==> src/rtl/cpu_pipe_pkg.sv <==
// Shared widths, ALU encodings and the decode-to-execute payload
// bundle for the 16-bit CPU pipeline.
package cpu_pipe_pkg;

    localparam int DATA_W = 16;
    localparam int ADDR_W = 4;
    localparam int FUNC_W = 2;
    localparam int PC_W   = 12;

    typedef enum logic [FUNC_W-1:0] {
        ALU_ADD = 2'b00,
        ALU_SUB = 2'b01,
        ALU_AND = 2'b10,
        ALU_OR  = 2'b11
    } alu_func_e;

    typedef struct packed {
        logic              reg_write;
        logic              mem_write;
        logic [FUNC_W-1:0] alufunc;
        logic [DATA_W-1:0] src1;
        logic [DATA_W-1:0] src2;
        logic [ADDR_W-1:0] destadd;
        logic [PC_W-1:0]   pc;
    } de_payload_t;

endpackage

==> src/rtl/execute_pipe_reg_if.sv <==
// Decode-side and execute-side handshake plus payload buses
// of the decode-to-execute stage.
interface execute_pipe_reg_if;
    import cpu_pipe_pkg::*;

    logic              in_valid;
    logic              in_ready;
    logic              RegWriteD;
    logic              MemWriteD;
    logic [FUNC_W-1:0] alufuncD;
    logic [DATA_W-1:0] srcdataD1;
    logic [DATA_W-1:0] srcdataD2;
    logic [ADDR_W-1:0] destaddD;
    logic [PC_W-1:0]   pcD;

    logic              out_valid;
    logic              out_ready;
    logic              RegWriteE;
    logic              MemWriteE;
    logic [FUNC_W-1:0] alufuncE;
    logic [DATA_W-1:0] srcdataE1;
    logic [DATA_W-1:0] srcdataE2;
    logic [ADDR_W-1:0] destaddE;
    logic [PC_W-1:0]   pcE;

    modport master (
        output in_valid, RegWriteD, MemWriteD, alufuncD,
        output srcdataD1, srcdataD2, destaddD, pcD, out_ready,
        input  in_ready, out_valid, RegWriteE, MemWriteE, alufuncE,
        input  srcdataE1, srcdataE2, destaddE, pcE
    );

    modport slave (
        input  in_valid, RegWriteD, MemWriteD, alufuncD,
        input  srcdataD1, srcdataD2, destaddD, pcD, out_ready,
        output in_ready, out_valid, RegWriteE, MemWriteE, alufuncE,
        output srcdataE1, srcdataE2, destaddE, pcE
    );

endinterface

==> src/rtl/execute_pipe_reg_sat_counter.sv <==
// Saturating event counter with synchronous clear.
module sat_counter #(
    parameter int CNT_W = 16
) (
    input  logic             clk,
    input  logic             reset,
    input  logic             clr,
    input  logic             inc,
    output logic [CNT_W-1:0] cnt
);

    logic [CNT_W-1:0] cnt_q;
    logic [CNT_W-1:0] cnt_d;

    always_comb begin
        cnt_d = cnt_q;
        if (clr) begin
            cnt_d = '0;
        end else if (inc && (cnt_q != {CNT_W{1'b1}})) begin
            cnt_d = cnt_q + 1'b1;
        end
    end

    always_ff @(posedge clk) begin
        if (reset) begin
            cnt_q <= '0;
        end else begin
            cnt_q <= cnt_d;
        end
    end

    assign cnt = cnt_q;

endmodule

==> src/rtl/execute_pipe_reg.sv <==
// Elastic decode-to-execute pipeline register with flush and
// saturating stall/flush/bubble performance counters.
module execute_pipe_reg
    import cpu_pipe_pkg::*;
#(
    parameter int CNT_W = 16
) (
    input  logic                clk,
    input  logic                reset,
    input  logic                flush,
    input  logic                cnt_clr,
    execute_pipe_reg_if.slave   bus,
    output logic [CNT_W-1:0]    stall_cnt,
    output logic [CNT_W-1:0]    flush_cnt,
    output logic [CNT_W-1:0]    bubble_cnt
);

    logic        valid_q;
    logic        valid_d;
    de_payload_t pl_q;
    de_payload_t pl_d;
    de_payload_t pl_in;
    logic        advance;

    assign pl_in = '{
        reg_write: bus.RegWriteD,
        mem_write: bus.MemWriteD,
        alufunc:   bus.alufuncD,
        src1:      bus.srcdataD1,
        src2:      bus.srcdataD2,
        destadd:   bus.destaddD,
        pc:        bus.pcD
    };

    assign advance     = ~valid_q | bus.out_ready;
    assign bus.in_ready = flush | advance;

    always_comb begin
        valid_d = valid_q;
        pl_d    = pl_q;
        if (flush) begin
            valid_d        = 1'b0;
            pl_d.reg_write = 1'b0;
            pl_d.mem_write = 1'b0;
        end else if (advance) begin
            valid_d = bus.in_valid;
            if (bus.in_valid) begin
                pl_d = pl_in;
            end else begin
                pl_d.reg_write = 1'b0;
                pl_d.mem_write = 1'b0;
            end
        end
    end

    always_ff @(posedge clk) begin
        if (reset) begin
            valid_q <= 1'b0;
            pl_q    <= '0;
        end else begin
            valid_q <= valid_d;
            pl_q    <= pl_d;
        end
    end

    assign bus.out_valid = valid_q;
    assign bus.RegWriteE = pl_q.reg_write;
    assign bus.MemWriteE = pl_q.mem_write;
    assign bus.alufuncE  = pl_q.alufunc;
    assign bus.srcdataE1 = pl_q.src1;
    assign bus.srcdataE2 = pl_q.src2;
    assign bus.destaddE  = pl_q.destadd;
    assign bus.pcE       = pl_q.pc;

    sat_counter #(.CNT_W(CNT_W)) u_stall_cnt (
        .clk   (clk),
        .reset (reset),
        .clr   (cnt_clr),
        .inc   (valid_q & ~bus.out_ready),
        .cnt   (stall_cnt)
    );

    sat_counter #(.CNT_W(CNT_W)) u_flush_cnt (
        .clk   (clk),
        .reset (reset),
        .clr   (cnt_clr),
        .inc   (flush),
        .cnt   (flush_cnt)
    );

    sat_counter #(.CNT_W(CNT_W)) u_bubble_cnt (
        .clk   (clk),
        .reset (reset),
        .clr   (cnt_clr),
        .inc   (~valid_q),
        .cnt   (bubble_cnt)
    );

endmodule

==> src/flat_wrapper.sv <==
// flat-port wrapper written by rule: the top's interface ports become plain ports
module execute_pipe_reg_flat import cpu_pipe_pkg::*;
#(
    parameter int CNT_W = 16
)
  (clk, reset, flush, cnt_clr, stall_cnt, flush_cnt, bubble_cnt, bus_in_valid, bus_RegWriteD, bus_MemWriteD, bus_alufuncD, bus_srcdataD1, bus_srcdataD2, bus_destaddD, bus_pcD, bus_out_ready, bus_in_ready, bus_out_valid, bus_RegWriteE, bus_MemWriteE, bus_alufuncE, bus_srcdataE1, bus_srcdataE2, bus_destaddE, bus_pcE);
  execute_pipe_reg_if bus_i ();
  input  logic clk;
  input  logic reset;
  input  logic flush;
  input  logic cnt_clr;
  output logic [CNT_W-1:0] stall_cnt;
  output logic [CNT_W-1:0] flush_cnt;
  output logic [CNT_W-1:0] bubble_cnt;
  input wire logic [$bits(bus_i.in_valid)-1:0] bus_in_valid;
  input wire logic [$bits(bus_i.RegWriteD)-1:0] bus_RegWriteD;
  input wire logic [$bits(bus_i.MemWriteD)-1:0] bus_MemWriteD;
  input wire logic [$bits(bus_i.alufuncD)-1:0] bus_alufuncD;
  input wire logic [$bits(bus_i.srcdataD1)-1:0] bus_srcdataD1;
  input wire logic [$bits(bus_i.srcdataD2)-1:0] bus_srcdataD2;
  input wire logic [$bits(bus_i.destaddD)-1:0] bus_destaddD;
  input wire logic [$bits(bus_i.pcD)-1:0] bus_pcD;
  input wire logic [$bits(bus_i.out_ready)-1:0] bus_out_ready;
  output wire logic [$bits(bus_i.in_ready)-1:0] bus_in_ready;
  output wire logic [$bits(bus_i.out_valid)-1:0] bus_out_valid;
  output wire logic [$bits(bus_i.RegWriteE)-1:0] bus_RegWriteE;
  output wire logic [$bits(bus_i.MemWriteE)-1:0] bus_MemWriteE;
  output wire logic [$bits(bus_i.alufuncE)-1:0] bus_alufuncE;
  output wire logic [$bits(bus_i.srcdataE1)-1:0] bus_srcdataE1;
  output wire logic [$bits(bus_i.srcdataE2)-1:0] bus_srcdataE2;
  output wire logic [$bits(bus_i.destaddE)-1:0] bus_destaddE;
  output wire logic [$bits(bus_i.pcE)-1:0] bus_pcE;
  assign bus_i.in_valid = bus_in_valid;
  assign bus_i.RegWriteD = bus_RegWriteD;
  assign bus_i.MemWriteD = bus_MemWriteD;
  assign bus_i.alufuncD = bus_alufuncD;
  assign bus_i.srcdataD1 = bus_srcdataD1;
  assign bus_i.srcdataD2 = bus_srcdataD2;
  assign bus_i.destaddD = bus_destaddD;
  assign bus_i.pcD = bus_pcD;
  assign bus_i.out_ready = bus_out_ready;
  assign bus_in_ready = bus_i.in_ready;
  assign bus_out_valid = bus_i.out_valid;
  assign bus_RegWriteE = bus_i.RegWriteE;
  assign bus_MemWriteE = bus_i.MemWriteE;
  assign bus_alufuncE = bus_i.alufuncE;
  assign bus_srcdataE1 = bus_i.srcdataE1;
  assign bus_srcdataE2 = bus_i.srcdataE2;
  assign bus_destaddE = bus_i.destaddE;
  assign bus_pcE = bus_i.pcE;
  execute_pipe_reg #(.CNT_W(CNT_W)) u_core (.clk(clk), .reset(reset), .flush(flush), .cnt_clr(cnt_clr), .bus(bus_i), .stall_cnt(stall_cnt), .flush_cnt(flush_cnt), .bubble_cnt(bubble_cnt));
endmodule
==> config.mk <==
export PLATFORM = asap7
export DESIGN_NAME = execute_pipe_reg_flat
export DESIGN_NICKNAME = d
export VERILOG_FILES = /design/src/rtl/cpu_pipe_pkg.sv /design/src/rtl/execute_pipe_reg_if.sv /design/src/rtl/execute_pipe_reg_sat_counter.sv /design/src/rtl/execute_pipe_reg.sv /design/src/flat_wrapper.sv
export SDC_FILE = /design/constraint.sdc
export NUM_CORES = 1
export LEC_CHECK = 0
export BUFFER_PORTS_ARGS = -buffer_cell BUFx2_ASAP7_75t_R
export CORE_UTILIZATION = 50
export CORNER = BC
export CTS_BUF_LIST = BUFx4_ASAP7_75t_R BUFx8_ASAP7_75t_R BUFx16f_ASAP7_75t_R
export DETAILED_ROUTE_END_ITERATION = 8
export PLACE_DENSITY_LB_ADDON = 0.15
export SETUP_SLACK_MARGIN = 15.0
export SLEW_MARGIN = 0
export SYNTH_ARGS = -nofsm -noshare
export SYNTH_HDL_FRONTEND = slang
export SYNTH_SLANG_ARGS = --single-unit
==> constraint.sdc <==
# times in ps, capacitances in fF
create_clock -name clk -period 220 [get_ports clk]
set_clock_uncertainty 15 [all_clocks]
set_input_delay 44 -clock clk [delete_from_list [all_inputs] [get_ports clk]]
set_output_delay 44 -clock clk [all_outputs]
set_load 0.5 [all_outputs]
==> metrics.txt, run 1 <==
status=finished, final reports clean; CP startpoint kind=flop; P_int=0.000963 W; critical path type=flop to output port; fraction of layout cells with a size suffix above 1=46.2%; I/O Buffers=159; grt total ovfl=0; Pre-antenna DRT Iters=4; Max H-tree Level=3; Setup-failing EPs final=0; first-pass GRT wire length=2450 µm; Rows=43; Slew @ Worst Pin=74.0 ps; Simple-Gate Fraction of Synth Area=26.8%; Cell Pwr Density=14,300 nW/µm²; Synth cell types=27; FILL cells=703; Synthesis Warnings=1; Post-Synthesis Cells=549; # nets final=841; Critical Path RT=161 ps; CP top delay family=flip-flops; Slew headroom=76.9%; min-delay src=reset; Vias/cell=6.49; WL M4=129 µm; num ports=160; post-synthesis xor/xnor area fraction=0%; TritonCTS Buffers=9; Crit. End Element=output port; worst skew pair latency=49 ps; Synth Cell Area=68.8 µm²; r2r startpoint=u_core.u_bubble_cnt.cnt[7]; DR iter-0 viols=130; leakage=57.3 nW; crit path time final=202 ps; synthesis-stage register bit count=101; largest family of logic cells by synthesized area=simple AND/OR/NAND/NOR gates; Sw Ratio=24.9%; M2 wire length=588 µm; setup TNS=0 ps; CP max stage cell=DFFHQNx1; highest clock rate=4950 MHz; area grow syn2layout=30.2%; Final Cycle Share=91.9%; Combinational Power Share=14.1%; Initial Util=50.8%; Die H=13.7 µm; CP startpoint=u_core.bus.out_valid; die area=189 µm²; maxcap violations=0; CTS tree=built; clock share of power=28.3%; RSZ-0062 raised after global routing=yes; WP data arrival=143 ps; final antenna diode count=0; synthesized area per cell=0.125 µm²; clk slew on worst S/H paths=21 ps; CP Cell Sequence=BUFx6f > OR3x1 > BUFx2; syn_nets=607; Hold Fails Final Rpt=0; Vias=5,674; width of the die=13.7 µm; Synth top area share=42.8%; synth top area cells=DFFHQNx1 (43%), OA211x2 (9.5%), NAND2x1 (7.9%); vias in the first global route=5,528; WL M3=724 µm; Net Switching=0.000319 W; slowest cell delay on critical path=43 ps; Routed Antenna Nets=0; leading area contributor after synthesis=DFFHQNx1; WL/cell=1.73 µm; CTS Buffer Depth=2; GRT Total Usage=9.70%; Max Slew Vio Count=0; adder-cell area share of the yosys netlist=0%; compound-gate portion of the synthesized area=19.4%; Residual DRC=0; Worst Path Buf+Inv=2; CTS Sinks=101; pin count of the biggest net entering global routing=51; Seq pwr share=57.6%; gp weighted congestion=0.563; dpl hpwl=1110 µm; Hold Path Class=input port to flop; CP max FO=5; core region area=135 µm²; CTS Root Cell=BUFx4; Hold Slack=3.81 ps; Post-synth ARST share=0%; post-synthesis sequential area ratio=42.8%; Total Wirelength=1510 µm; Tot Pwr=0.00128 W; Synth Flop Type=DFFHQNx1; Max IR drop VDD=0.00625 V
[cell usage in the layout, fill, tap and decap left out, types with 8 or more instances in the layout]
cell / instances
BUFx2: 211
INVx1: 106
DFFHQNx1: 101
NAND2x1: 62
OA211x2: 56
BUFx3: 39
AND3x1: 25
OR3x1: 20
OR4x1: 20
AO21x1: 19
NOR2x1: 16
OA21x2: 13
AOI21x1: 11
BUFx4: 10
AND2x2: 9
OAI21x1: 9
AND4x1: 8
[cell usage after synthesis (all sizes together), types with 8 or more instances]
cell,n
INV,107
OAI21,9
NOR2,16
OA211,56
AOI21,11
BUF,32
OR4,24
AND4,8
AO21,19
AND2,9
DFFHQN,101
AND3,25
NAND2,62
OR3,21
OA21,13
[cell type report]
cell class,instances,area [µm²],share of cell area [%]
Multi-Input combinational cell,309,31.8,35.5
Timing Repair Buffer,255,19.6,21.9
Inverter,107,4.69,5.24
Sequential cell,101,29.5,32.9
Clock buffer,11,1.20,1.33
Clock inverter,5,0.306,0.342
Tap cell,86,2.51,2.80
[state kept, by name (all words and copies together) (netlist names), 2 cells and up]
| register | count |
|---|---|
| u_core.bus.srcdataE1 | 16 |
| u_core.bus.alufuncE | 2 |
| u_core.bus.srcdataE2 | 16 |
| u_core.bus.pcE | 12 |
| u_core.bus.destaddE | 4 |
| u_core.u_flush_cnt.cnt | 16 |
| u_core.u_stall_cnt.cnt | 16 |
| u_core.u_bubble_cnt.cnt | 16 |
[path summary, 6_finish.rpt]
| path | to | slack, ps | depth (start not counted) |
|---|---|---|---|
| hold / removal | u_core.u_flush_cnt.cnt[13] | 4 | 3 |
| setup / recovery | bus_in_ready | 18 | 3 |
| hold reg to reg | u_core.u_bubble_cnt.cnt[15] | 24 | 1 |
| setup reg to reg | u_core.u_bubble_cnt.cnt[2] | 19 | 5 |
[power by group through the flow]
stage	logic, W	clock network [W]	registers [W]
after floorplan	0.0000982	0	0.000764
final	0.000181	0.000363	0.000737
after global routing	0.000190	0.000387	0.000739
after global placement	0.000157	0	0.000764
after CTS	0.000181	0.000370	0.000738
after detailed placement	0.000158	0	0.000765
[per-layer routing]
layer / up-vias / global-route usage, % / share of wire, %
M7: - / 0 / 0
M6: 0 / 0 / 0
M5: 0 / 4.02 / 4.4
M4: 90 / 2.79 / 8.5
M3: 330 / 19.4 / 48
M2: 2941 / 21.2 / 39
M1: 2313 / - / -
[stage by stage]
stage	util (%)	setup slack (ps)	instances	instance area [µm²]
final	66.1	17.8	874	89.6
after global routing	66.1	12.1	874	89.6
after CTS	66.1	16.5	874	89.5
after detailed placement	62.0	5.68	804	83.9
after global placement	62.0	7.68	804	83.9
after floorplan	-	16.6	549	68.9
[logic make-up (layout without fill, tap and decap cells)]
kind of cell,count (synthesis),count (layout)
AND/OR/NAND/NOR,193,193
flip-flops,101,101
AO/OA/AOI/OAI,116,116
buffers and inverters,139,378
[what timing repair did]
| action | CTS | global route |
|---|---|---|
| setup buffers | 2 | 0 |
| endpoints found under the setup margin | 9 | 14 |
| hold buffers | 52 | 0 |
| gates resized for setup | 4 | 3 |
| cloned | 0 | 0 |
| pin swaps | 0 | 2 |
| hold endpoints to repair | 52 | 0 |
[tightest hold or removal path, stage by stage]
cell     delay (ps)
BUFx2            15
OR3x1            14
OAI21x1           7
Note: power is estimated with default switching activity, not from simulation.
==> inputs of run 2 (changes only) <==
==> constraint.sdc (replaced) <==
# times in ps, capacitances in fF
create_clock -name clk -period 220 [get_ports clk]
set_clock_uncertainty 15 [all_clocks]
set_input_delay 11 -clock clk [delete_from_list [all_inputs] [get_ports clk]]
set_output_delay 11 -clock clk [all_outputs]
set_load 0.5 [all_outputs]
==> metrics.txt, run 2 (same netlist as run 1, synthesis figures left out) <==
Slew headroom=74.6% (-2.3 points); RSZ-0062 raised after global routing=no; most common cell after layout, fill and taps aside=BUFx2; Critical Path RT=248 ps (+87 ps); Crit. End Element=flop; dpl hpwl=1090 µm (-1.9%); CP startpoint kind=flop; maxcap violations=0 (unchanged); fraction of layout cells with a size suffix above 1=54.6% (+8.4 points); Residual DRC=0 (unchanged); Final Cycle Share=95.4% (+3.5 points); final antenna diode count=0 (unchanged); crit path time final=210 ps (+7.69 ps); Total Wirelength=1810 µm (+20%); leakage=64.6 nW (+13%); # nets final=991 (+18%); setup TNS=0 ps (unchanged); DR iter-0 viols=99 (-24%); Max H-tree Level=3 (unchanged); CP max FO=40 (+35); post-route cell area=101 µm² (+13%); Max Slew Vio Count=0 (unchanged); Cell Pwr Density=14,500 nW/µm² (+1.7%); Hold Path Class=input port to flop; Routed Antenna Nets=0 (unchanged); core region area=135 µm² (unchanged); pin count of the biggest net entering global routing=51 (unchanged); clk slew on worst S/H paths=22 ps (about the same); Pre-antenna DRT Iters=4 (unchanged); WP data arrival=238 ps (+95 ps); Initial Util=50.8% (unchanged); CTS Sinks=101 (unchanged); fin cells=1,024 (+17%); Hold Fails Final Rpt=0 (unchanged); critical path type=flop to flop; Post-DP Area=83.6 µm² (-0.35%); gp weighted congestion=0.573 (+1.8%); WL/cell=1.77 µm (+2.3%); status=finished, final reports clean; Vias=6,647 (+17%); TritonCTS Buffers=9 (unchanged); Setup-failing EPs final=0 (unchanged); Hold Slack=2.15 ps (-1.66 ps); area grow syn2layout=46.8%; num ports=160 (unchanged); grt total ovfl=0 (unchanged); Tot Pwr=0.00147 W (+15%); first-pass GRT wire length=2730 µm (+12%); CTS Root Cell=BUFx4; CTS Buffer Depth=2 (unchanged); Max IR drop VDD=0.00612 V (-2.1%); Vias/cell=6.49 (about the same); worst skew pair latency=50 ps (about the same); placed cells=802 (-0.25%); vias in the first global route=6,029 (+9.1%); CTS tree=built; GRT Total Usage=10.9% (+1.2 points); Slew @ Worst Pin=81.4 ps (+7.35 ps); width of the die=13.7 µm (unchanged); Rows=43 (unchanged); commonest non-fill, non-tap cells in the layout=BUFx2 (363), INVx1 (107), DFFHQNx1 (101); highest clock rate=4760 MHz (-3.7%); Die H=13.7 µm (unchanged); I/O Buffers=159 (unchanged); die area=189 µm² (unchanged)
## run 2: cell types whose count changed in the layout (fill, tap and decap cells not counted), sizes merged
cell,change
BUF,+151
INV,-2
OR4,+1
## run 2: timing repair
action	4_1_cts	5_1_grt
gates resized for setup	2	4
hold buffers	165	39
endpoints found under the setup margin	6	30
hold endpoints to repair	97	44
pin swaps	1	1
setup buffers	0	1
gates cloned	0	1
## run 2: area by class of cell
class,instances,area (µm²)
Fill cell,599,34.4
Tap cell,86,2.51
Clock buffer,13,1.98
Timing Repair Buffer,404,30.3
Sequential cell,101,29.5
Clock inverter,3,0.204
Inverter,107,4.68
Multi-Input combinational cell,310,31.9
## run 2: power breakdown
part           switching, W  internal [W]  leakage, nW
registers         0.0000201      0.000719         16.5
logic             0.0000960      0.000153         46.2
clock network      0.000244      0.000237         1.87
total              0.000360       0.00111         64.6
## run 2: through the flow
step | setup slack (ps) | util, %
2_1_floorplan | 16.6 | -
5_1_grt | 13.5 | 74.6
3_5_place_dp | 0.0151 | 61.7
6_report | 10.1 | 74.6
3_3_place_gp | 3.43 | 61.7
4_1_cts | 17.6 | 72.3
## run 2: path summary, 6_finish.rpt
kind | startpoint | to | slack (ps) | cells past startpoint
worst max-delay path | u_core.bus.out_valid | u_core.bus.destaddE[0] | 10 | 6
worst min-delay path | bus_srcdataD2[1] | u_core.bus.srcdataE2[1] | 2 | 5
worst max register to register | u_core.bus.out_valid | u_core.bus.destaddE[0] | 10 | 6
worst min register to register | u_core.u_bubble_cnt.cnt[15] | u_core.u_bubble_cnt.cnt[15] | 25 | 1
## run 2: metal layers
metal,global-route usage (%),routed length [µm]
M6,0,0
M4,2.98,171
M5,4.32,75
M3,22.3,900
M2,23.4,656
M7,0,5
## run 2: worst max-delay path, cell delays in order, from the launching register on
cell and delay (ps):
DFFHQNx1 49, NOR2x1 15, OR3x2 32, BUFx10 24
NAND2x1 17, OA211x2 22, BUFx2 13
